### config.mk
export PLATFORM = asap7
export DESIGN_NAME = thread_fetch_scheduler
export DESIGN_NICKNAME = d
export VERILOG_FILES = /design/src/rtl/thread_fetch_scheduler.sv
export SDC_FILE = /design/constraint.sdc
export NUM_CORES = 1
export LEC_CHECK = 0
export ABC_CLOCK_PERIOD_IN_PS = 542
export BUFFER_PORTS_ARGS = -buffer_cell BUFx4_ASAP7_75t_R
export CORE_ASPECT_RATIO = 0.6
export CORE_MARGIN = 1.2
export CORE_UTILIZATION = 52
export CORNER = WC
export CTS_BUF_LIST = BUFx4_ASAP7_75t_R BUFx8_ASAP7_75t_R BUFx16f_ASAP7_75t_R
export CTS_CLUSTER_SIZE = 30
export DETAILED_ROUTE_END_ITERATION = 8
export PLACE_DENSITY = 0.85
export SETUP_SLACK_MARGIN = 5.0
export SYNTH_ARGS = -nofsm -noshare
export SYNTH_HDL_FRONTEND = slang
export SYNTH_SLANG_ARGS = --single-unit
### constraint.sdc
# times in ps, capacitances in fF
create_clock -name clk -period 542 [get_ports clk]
set_input_delay 27.1 -clock clk [delete_from_list [all_inputs] [get_ports clk]]
set_output_delay 27.1 -clock clk [all_outputs]
set_load 2 [all_outputs]
### src/rtl/thread_fetch_scheduler.sv
// Fine-grained multithreading fetch scheduler: per-thread readiness tracking plus round-robin fetch grant.
// Optional macro SCHED_MISS_BLOCK_EN parks a thread in MISS_WAIT on an I-cache miss until its fill returns.

module thread_fetch_scheduler #(
    parameter int NUM_THREADS = 4,
    parameter int TID_W       = $clog2(NUM_THREADS)
) (
    input  logic                   clk,
    input  logic                   rst_n,
    input  logic                   i_stall,
    input  logic                   i_dec_valid,
    input  logic [TID_W-1:0]       i_dec_thread,
    input  logic                   i_dec_is_branch_jump,
    input  logic                   i_resolve_valid,
    input  logic [TID_W-1:0]       i_resolve_thread,
    input  logic                   i_miss_valid,
    input  logic [TID_W-1:0]       i_miss_thread,
    input  logic                   i_fill_valid,
    input  logic [TID_W-1:0]       i_fill_thread,
    input  logic                   i_done_valid,
    input  logic [TID_W-1:0]       i_done_thread,
    output logic                   o_valid,
    output logic [TID_W-1:0]       o_thread_id,
    output logic [NUM_THREADS-1:0] o_ready_mask,
    output logic                   o_all_done
);

    typedef enum logic [1:0] {
        READY,
        BR_WAIT,
        MISS_WAIT,
        DONE
    } threadState_e;

    threadState_e threadState_q [NUM_THREADS];
    threadState_e threadState_d [NUM_THREADS];

    logic [NUM_THREADS-1:0] branchHit;
    logic [NUM_THREADS-1:0] resolveHit;
    logic [NUM_THREADS-1:0] missHit;
    logic [NUM_THREADS-1:0] fillHit;
    logic [NUM_THREADS-1:0] doneHit;
    logic [NUM_THREADS-1:0] readyNext;

    logic [TID_W-1:0] ptr_q;
    logic [TID_W-1:0] tid_q;
    logic             valid_q;
    logic [TID_W-1:0] grantThread;
    logic             grantFound;

    always_comb begin
        branchHit  = '0;
        resolveHit = '0;
        missHit    = '0;
        fillHit    = '0;
        doneHit    = '0;
        for (int t = 0; t < NUM_THREADS; t++) begin
            branchHit[t]  = i_dec_valid && i_dec_is_branch_jump && (i_dec_thread == TID_W'(t));
            resolveHit[t] = i_resolve_valid && (i_resolve_thread == TID_W'(t));
            doneHit[t]    = i_done_valid && (i_done_thread == TID_W'(t));
`ifdef SCHED_MISS_BLOCK_EN
            missHit[t]    = i_miss_valid && (i_miss_thread == TID_W'(t));
            fillHit[t]    = i_fill_valid && (i_fill_thread == TID_W'(t));
`endif
        end
    end

`ifndef SCHED_MISS_BLOCK_EN
    // Misses go through the global stall path in this build, so these inputs are deliberately dropped.
    logic unusedMissInputs;
    assign unusedMissInputs = ^{i_miss_valid, i_miss_thread, i_fill_valid, i_fill_thread};
`endif

    // Done beats blocking, blocking beats unblocking; events outside the matching wait state are ignored.
    always_comb begin
        readyNext = '0;
        for (int t = 0; t < NUM_THREADS; t++) begin
            threadState_d[t] = threadState_q[t];
            if (doneHit[t]) begin
                threadState_d[t] = DONE;
            end else begin
                case (threadState_q[t])
                    READY: begin
                        if (branchHit[t]) begin
                            threadState_d[t] = BR_WAIT;
                        end else if (missHit[t]) begin
                            threadState_d[t] = MISS_WAIT;
                        end
                    end
                    BR_WAIT: begin
                        if (resolveHit[t]) begin
                            threadState_d[t] = READY;
                        end
                    end
                    MISS_WAIT: begin
                        if (fillHit[t]) begin
                            threadState_d[t] = READY;
                        end
                    end
                    default: begin
                    end
                endcase
            end
            readyNext[t] = (threadState_d[t] == READY);
        end
    end

    // Arbitrate on next-cycle readiness so a thread blocked this edge is never granted next cycle.
    always_comb begin
        grantFound  = 1'b0;
        grantThread = tid_q;
        for (int k = 1; k <= NUM_THREADS; k++) begin
            if (!grantFound && readyNext[ptr_q + TID_W'(k)]) begin
                grantFound  = 1'b1;
                grantThread = ptr_q + TID_W'(k);
            end
        end
    end

    always_ff @(posedge clk) begin
        if (!rst_n) begin
            for (int t = 0; t < NUM_THREADS; t++) begin
                threadState_q[t] <= READY;
            end
            ptr_q   <= TID_W'(NUM_THREADS - 1);
            tid_q   <= '0;
            valid_q <= 1'b0;
        end else begin
            threadState_q <= threadState_d;
            if (!i_stall) begin
                if (grantFound) begin
                    valid_q <= 1'b1;
                    tid_q   <= grantThread;
                    ptr_q   <= grantThread;
                end else begin
                    valid_q <= 1'b0;
                end
            end
        end
    end

    always_comb begin
        o_ready_mask = '0;
        o_all_done   = 1'b1;
        for (int t = 0; t < NUM_THREADS; t++) begin
            o_ready_mask[t] = (threadState_q[t] == READY);
            if (threadState_q[t] != DONE) begin
                o_all_done = 1'b0;
            end
        end
    end

    assign o_valid     = valid_q;
    assign o_thread_id = tid_q;

endmodule

==> reports/results.tsv, run 1 <==
metric	value	unit
status	finished clean	
cts.clk_slew.worst_paths	27	ps
track_usage	0.07329	
post_cts_resized	0	
cts_sinks	13	
period_share	0.9313	
post_synth.cell_area_avg	0.1137	um2
clk_latency	70	ps
hold_viol	0	
whs_path_depth	2	
grt_pass1_vias	1413	
regArea	3.791	um2
viasPerCell	7.549	
leakage	0.2399	uW
synthFlopType	DFFHQNx1	
setup_viol	0	
yosysTopAreaCellShare	0.2151	
crit_fanout	6	
slew_violations	0	
place_ws	50.06	ps
setup_tns	0	ps
utilization	0.6359	
ys_seq_elements	13	
die_area	68.52	um2
drive_above_1_share	0.4080	
synthCells	155	
startpoint_type	register	
fin_area	20.47	um2
whs_endpoint	threadState_q[2]	
required	610	ps
p_sw	28.17	uW
clockPowerShare	0.214	
numCtsBuffers	3	
grt_max_degree	12	
nets	194	
ys_types	35	
fmax	1981	MHz
htree_levels	1	
drt_wl_total	405	um
period_needed	504.8	ps
setup_ws	37.23	ps
vias	1555	
ir_worst_vdd	0.001410	V
rsz0062_at_grt	no	
io_buffer_count	20	
seq_power_share	0.331	
tightest_slew	112.0	ps
worstPathArrival	573	ps
synthesis.area	17.63	um2
post-cts-setup-buffers	0	
root_buffer	BUFx4	
power.internal	54.96	uW
dp_hpwl	316.7	um
p_sw_frac	0.3379	
gp_congestion	0.5381	
fp.dieW	9.916	um
placed_area	20.06	um2
r2r-end	ptr_q[1]	
initial_core_util	0.5475	
synth_area_leaders	DFFHQNx1, AND2x2, AO21x1, NAND2x1, INVx1	
hold_class	input pin to register	
comb_power_share	0.456	
synthTopCellsByCount	INVx1, AND2x2, AO21x1, DFFHQNx1, NAND2x1	
min-delay-start	rst_n	
multi_input_area	12.20	um2
drt_iter0_drc	49	
route.detailed.drc	0	
syn_nets	174	
diodes	0	
critPathCaptureType	register	
hold_slack	9.690	ps
ant_nets	0	
ys_async_sr_fraction	0	
yosys.area.top_type	DFFHQNx1	
synth.most_common_cell	INVx1	
coreArea	32.19	um2
skew	2.744	ps
relSlewSlack	0.6501	
critical_path_class	register to register	
cap_viol_max_count	0	
first_pass_iters	5	
yosysWarnings	1	
rr_startpoint	threadState_q[7]	
detail_route.wl_per_cell	1.966	um
ys_seq_area_frac	0.2151	
fillCellCount	156	
area_delta_synth_final	16.13	%
grt_first_pass_wirelength	663	um
row_count	16	
cts_tree	done	
overflow	0	
fp.dieH	6.910	um
cts_buffer_depth	2	
num_io_pins	27	
hold_buffers	0	
rr_worst_depth	8	
power_density	4073	nW/um2
r2r_slack	37	ps
stage by stage:
stage	instances	power, uW
final	206	83.37
after CTS	206	82.99
after global placement	202	64.95
after global routing	206	86.10
after floorplan	155	58.60
after detailed placement	202	65.62
metal layers:
| layer | wire, um | vias up | track usage |
|---|---|---|---|
| M4 | 57 | 17 | 0.02541 |
| M3 | 186 | 156 | 0.1342 |
| M6 | 0 | 0 | 0 |
| M1 | - | 596 | - |
| M7 | 0 | - | 0 |
| M5 | 11 | 0 | 0.01418 |
| M2 | 150 | 786 | 0.1820 |
cell families (layout without fill, tap and decap cells):
family                 count (synthesis)  after routing  share of synthesized area
flip-flops                            13             13                     0.2151
buffers and inverters                 29             48                    0.09264
AND/OR/NAND/NOR                       64             64                     0.3441
AO/OA/AOI/OAI                         49             49                     0.3482
state kept, by name (all words and copies together), names as in the netlist:
| signal | cells |
|---|---|
| ptr_q | 2 |
| threadState_q | 8 |
| o_thread_id | 2 |
| o_valid | 1 |
how the worst max path moves through the flow:
stage | from | to | cells after the start
3_5_place_dp | threadState_q[2] | ptr_q[1] | 8
3_3_place_gp | threadState_q[7] | ptr_q[1] | 8
6_report | threadState_q[7] | ptr_q[1] | 8
4_1_cts | threadState_q[3] | ptr_q[1] | 8
5_1_grt | threadState_q[7] | o_thread_id[0] | 9
2_1_floorplan | threadState_q[2] | ptr_q[1] | 8
power groups by stage:
| stage | clock network [uW] | logic, uW | registers [uW] |
|---|---|---|---|
| detailed placement | 0 | 37.3 | 28.3 |
| global route | 18.9 | 39.5 | 27.7 |
| CTS | 17.9 | 37.5 | 27.5 |
| finish | 17.8 | 38.0 | 27.6 |
| global placement | 0 | 36.7 | 28.2 |
| floorplan | 0 | 31.1 | 27.5 |
layout make-up:
cell class	instances	area share
multi-input combinational	113	0.5962
clock buffer	4	0.01994
sequential	13	0.1852
tap	32	0.04558
timing repair buffer	21	0.1033
inverter	23	0.04986
cell usage in the layout (no fill, tap or decap), types with 2 or more instances in the layout:
cell       n
BUFx4     24
INVx1     22
AND2x2    18
AO21x1    14
DFFHQNx1  13
NAND2x1   12
OA21x2     9
AND3x1     6
OR4x1      5
AO32x1     5
NOR2x1     5
AND4x1     4
OR3x1      4
OA211x2    4
AO211x2    3
NAND3x1    2
AND5x1     2
AOI21x1    2
OA31x2     2
OR2x2      2
OAI22x1    2
OAI21x1    2
worst max-delay path, stage by stage (launching register included):
cell and delay [ps]:
DFFHQNx1 109, NAND2x1 39, OR4x1 75, AND4x1 41, OA211x2 51, AO21x1 35, AO222x2 67, AND4x2 33
OR3x2 51
Power figures use the tool's default switching activity.
==> run 2: changes to the inputs <==
- CORE_UTILIZATION: 52 -> 56
- PLACE_DENSITY: 0.85 -> 0.9
- SKIP_LAST_GASP: unset -> 1
==> reports/results.tsv, run 2 (synthesis gave the netlist of run 1 again) <==
metric	value	unit	change
cts_buffer_depth	2		unchanged
leakage	0.2399	uW	unchanged
required	611	ps	was 610 ps
relSlewSlack	0.6342		was 0.6501
post_cts_resized	0		unchanged
overflow	0		unchanged
grt_max_degree	12		unchanged
post-cts-setup-buffers	0		unchanged
period_share	0.9289		was 0.9313
whs_path_depth	2		unchanged
diodes	0		unchanged
m3WireLength	186	um	unchanged
ir_worst_vdd	0.0009816	V	was 0.001410 V
min-delay-start	rst_n		unchanged
drive_above_1_share	0.4080		unchanged
num_io_pins	27		unchanged
r2r_slack	39	ps	was 37 ps
grt_first_pass_wirelength	656	um	was 663 um
power_density	4098	nW/um2	was 4073 nW/um2
initial_core_util	0.6060		was 0.5475
m4_length	51	um	was 57 um
grt_pass1_vias	1516		was 1413
fmax	1986	MHz	was 1981 MHz
status	finished clean		unchanged
setup_tns	0	ps	unchanged
ant_nets	0		unchanged
drt_iter0_drc	62		was 49
detail_route.wl_per_cell	2.025	um	was 1.966 um
period_needed	503.5	ps	was 504.8 ps
route.detailed.drc	0		unchanged
area_delta_synth_final	15.80	%	was 16.13%
placed_area	20.00	um2	was 20.06 um2
cts.clk_slew.worst_paths	27	ps	about the same
slew_violations	0		unchanged
row_count	15		was 16
critPathCaptureType	register		unchanged
largest_register	threadState_q		unchanged
mostFrequentLayoutCell	BUFx4		unchanged
utilization	0.7018		was 0.6359
worstPathArrival	573	ps	about the same
dp_hpwl	327.6	um	was 316.7 um
fp.dieH	6.746	um	was 6.910 um
setup_viol	0		unchanged
hold_viol	0		unchanged
rr_worst_depth	8		unchanged
seq_power_share	0.330		was 0.331
root_buffer	BUFx4		unchanged
top_layer	M5		unchanged
p_sw_frac	0.3401		was 0.3379
clockPowerShare	0.214		about the same
power.internal	54.97	uW	was 54.96 uW
first_pass_iters	4		was 5
nets	194		unchanged
fp.dieW	9.643	um	was 9.916 um
comb_power_share	0.456		about the same
hold_buffers	0		unchanged
track_usage	0.08321		was 0.07329
largest_reg_flops	8		unchanged
rr_startpoint	threadState_q[7]		unchanged
critical_path_class	register to register		unchanged
r2r-end	ptr_q[1]		unchanged
rsz0062_at_grt	no		unchanged
cts_sinks	13		unchanged
crit_fanout	6		unchanged
tightest_slew	117.0	ps	was 112.0 ps
vias	1535		was 1555
cts_tree	done		unchanged
fin_area	20.41	um2	was 20.47 um2
drt_wl_total	413	um	was 405 um
startpoint_type	register		unchanged
wl_m2	154	um	was 150 um
p_sw	28.45	uW	was 28.17 uW
whs_endpoint	threadState_q[2]		unchanged
htree_levels	1		unchanged
clk_latency	71	ps	was 70 ps
hold_class	input pin to register		unchanged
coreArea	29.09	um2	was 32.19 um2
skew	2.498	ps	was 2.744 ps
final_cell_mix	BUFx4, INVx1, AND2x2		unchanged
numCtsBuffers	3		unchanged
cap_viol_max_count	0		unchanged
die_area	65.05	um2	was 68.52 um2
io_buffer_count	20		unchanged
gp_congestion	0.5250		was 0.5381
viasPerCell	7.525		was 7.549
## run 2: cell counts in the layout (fill, tap and decap cells not counted)
Identical to the previous run, type by type.
## run 2: worst max-delay path by stage
stage,startpoint,endpoint,slack (ps),cells past startpoint
finish,threadState_q[7],ptr_q[1],39,8
global route,threadState_q[7],o_thread_id[0],31,9
CTS,threadState_q[7],ptr_q[1],46,8
detailed placement,threadState_q[7],ptr_q[1],49,8
global placement,threadState_q[7],o_thread_id[0],51,9
floorplan,threadState_q[2],ptr_q[1],69,8
## run 2: power by group through the flow
| stage | registers [uW] | logic, uW | clock network (uW) |
|---|---|---|---|
| global placement | 28.2 | 36.7 | 0 |
| finish | 27.6 | 38.1 | 17.9 |
| global route | 27.8 | 39.5 | 19.4 |
| CTS | 27.5 | 37.7 | 18.2 |
| detailed placement | 28.3 | 37.4 | 0 |
| floorplan | 27.5 | 31.1 | 0 |
## run 2: through the flow
stage	total power [uW]	hold slack, ps	worst slack, ps	std cells
3_3_place_gp	64.88	87.65	51.33	200
3_5_place_dp	65.64	87.60	49.28	200
2_1_floorplan	58.60	43.41	69.26	155
6_report	83.66	9.131	38.53	204
4_1_cts	83.46	7.844	46.43	204
5_1_grt	86.73	5.965	31.47	204
## run 2: routing by layer
layer	track usage	up-vias
M7	0	-
M6	0	0
M5	0.03145	0
M4	0.03083	21
M3	0.1611	117
M2	0.1824	801
M1	-	596
## run 2: final cells by class
class                   instances  area [um2]
multi-input cells             113       12.20
fillers                       150       8.675
flip-flops and latches         13       3.791
repair buffers                 21       2.114
inverters                      23       1.021
well taps                      30      0.8748
clock buffers                   4      0.4082
## run 2: worst max-delay path, cell delays in order (launching register included)
cell and delay, ps:
DFFHQNx1 108, NAND2x1 39, OR4x1 74, AND4x1 42
OA211x2 52, AO21x1 34, AO222x2 65, AND4x2 32
OR3x2 52
==> run 3: changes to the inputs <==
- PLACE_DENSITY: 0.9 -> 0.82
==> reports/results.tsv, run 3 (synthesis gave the netlist of run 1 again) <==
metric	value	unit	change
clk_latency	71	ps	about the same
dp_hpwl	329.3	um	was 327.6 um
mostFrequentLayoutCell	BUFx4		unchanged
skew	2.526	ps	was 2.498 ps
nets	195		was 194
viasPerCell	7.629		was 7.525
hold_class	input pin to register		unchanged
status	finished clean		unchanged
grt_first_pass_wirelength	665	um	was 656 um
period_needed	510.6	ps	was 503.5 ps
coreArea	29.09	um2	unchanged
ir_worst_vdd	0.0009798	V	was 0.0009816 V
period_share	0.9421		was 0.9289
numCtsBuffers	3		unchanged
io_buffer_count	20		unchanged
hold_viol	0		unchanged
num_io_pins	27		unchanged
largest_reg_flops	8		unchanged
drive_above_1_share	0.4114		was 0.4080
fillCellCount	157		was 150
diodes	0		unchanged
fp.dieW	9.643	um	unchanged
required	590	ps	was 611 ps
fmax	1958	MHz	was 1986 MHz
critPathCaptureType	register		unchanged
cts_buffer_depth	2		unchanged
hold_buffers	0		unchanged
place_ws	44.46	ps	was 49.28 ps
gp_congestion	0.5436		was 0.5250
setup_tns	0	ps	unchanged
die_area	65.05	um2	unchanged
route.detailed.drc	0		unchanged
grt_pass1_vias	1401		was 1516
setup_viol	0		unchanged
leakage	0.2410	uW	was 0.2399 uW
critical_path_class	register to register		unchanged
relSlewSlack	0.6291		was 0.6342
worstPathArrival	559	ps	was 573 ps
power_density	4091	nW/um2	was 4098 nW/um2
grt_max_degree	12		unchanged
vias	1564		was 1535
crit_fanout	7		was 6
fp.dieH	6.746	um	unchanged
dp.cells	201		was 200
rsz0062_at_grt	no		unchanged
setup_ws	31.38	ps	was 38.53 ps
root_buffer	BUFx4		unchanged
largest_register	threadState_q		unchanged
row_count	15		unchanged
drt_iter0_drc	55		was 62
drt_wl_total	412	um	was 413 um
cts_tree	done		unchanged
area_delta_synth_final	16.21	%	was 15.80%
power.total	83.81	uW	was 83.66 uW
post_cts_resized	0		unchanged
fin_cells	205		was 204
cts.clk_slew.worst_paths	27	ps	about the same
cap_viol_max_count	0		unchanged
ant_nets	0		unchanged
detail_route.wl_per_cell	2.010	um	was 2.025 um
first_pass_iters	4		unchanged
cts_sinks	13		unchanged
slew_violations	0		unchanged
tightest_slew	118.7	ps	was 117.0 ps
final_cell_mix	BUFx4, INVx1, AND2x2		unchanged
post-cts-setup-buffers	0		unchanged
htree_levels	1		unchanged
initial_core_util	0.6060		unchanged
overflow	0		unchanged
track_usage	0.08344		was 0.08321
startpoint_type	register		unchanged
==> run 3: cell count changes in the layout (fill, tap and decap cells not counted) <==
cell | before | now
BUFx2 | 1 | 2
==> run 3: stage by stage <==
step / hold WS, ps / area (um2) / util
floorplan: 43.41 / 17.63 / -
global placement: 88.32 / 20.08 / 0.6902
detailed placement: 88.51 / 20.08 / 0.6902
CTS: 9.637 / 20.48 / 0.7043
global route: 10.43 / 20.48 / 0.7043
finish: 9.742 / 20.48 / 0.7043
==> run 3: cell type report <==
class	count	area, um2	area share
Clock buffer	4	0.4082	0.01993
Tap cell	30	0.8748	0.04270
Inverter	23	1.021	0.04982
Timing Repair Buffer	22	2.187	0.1068
Multi-Input combinational cell	113	12.20	0.5957
Sequential cell	13	3.791	0.1851
==> run 3: final timing paths <==
| kind | from | endpoint | slack [ps] | depth (start not counted) |
|---|---|---|---|---|
| max | threadState_q[7] | o_thread_id[0] | 31 | 9 |
| min | rst_n | o_thread_id[1] | 10 | 2 |
| max reg2reg | threadState_q[7] | o_thread_id[0] | 31 | 9 |
| min reg2reg | o_thread_id[0] | o_thread_id[0] | 94 | 1 |
==> run 3: worst max-delay path, cell delays in order, from the launching register on <==
cell	delay, ps
DFFHQNx1	108
NAND2x1	55
INVx2	20
AND4x1	32
AO211x2	52
AO211x2	44
AO211x2	45
OA211x2	57
AO21x1	43
AOI221x1	28
==> run 3: routing by layer <==
layer / part of all wire / routed length [um] / GRT usage / vias to the layer above
M6: 0 / 0 / 0 / 0
M1: - / - / - / 598
M3: 0.41 / 170 / 0.1403 / 130
M5: 0.029 / 12 / 0.02306 / 0
M4: 0.16 / 67 / 0.03982 / 18
M7: 0 / 0 / 0 / -
M2: 0.39 / 161 / 0.2052 / 818
==> run 3: report_power, final <==
part | total (uW) | internal (uW) | switching, uW
combinational | 38.3 | 19.6 | 18.5
sequential | 27.5 | 25.2 | 2.34
clock | 18.0 | 10.3 | 7.64
total | 83.8 | 55.1 | 28.5
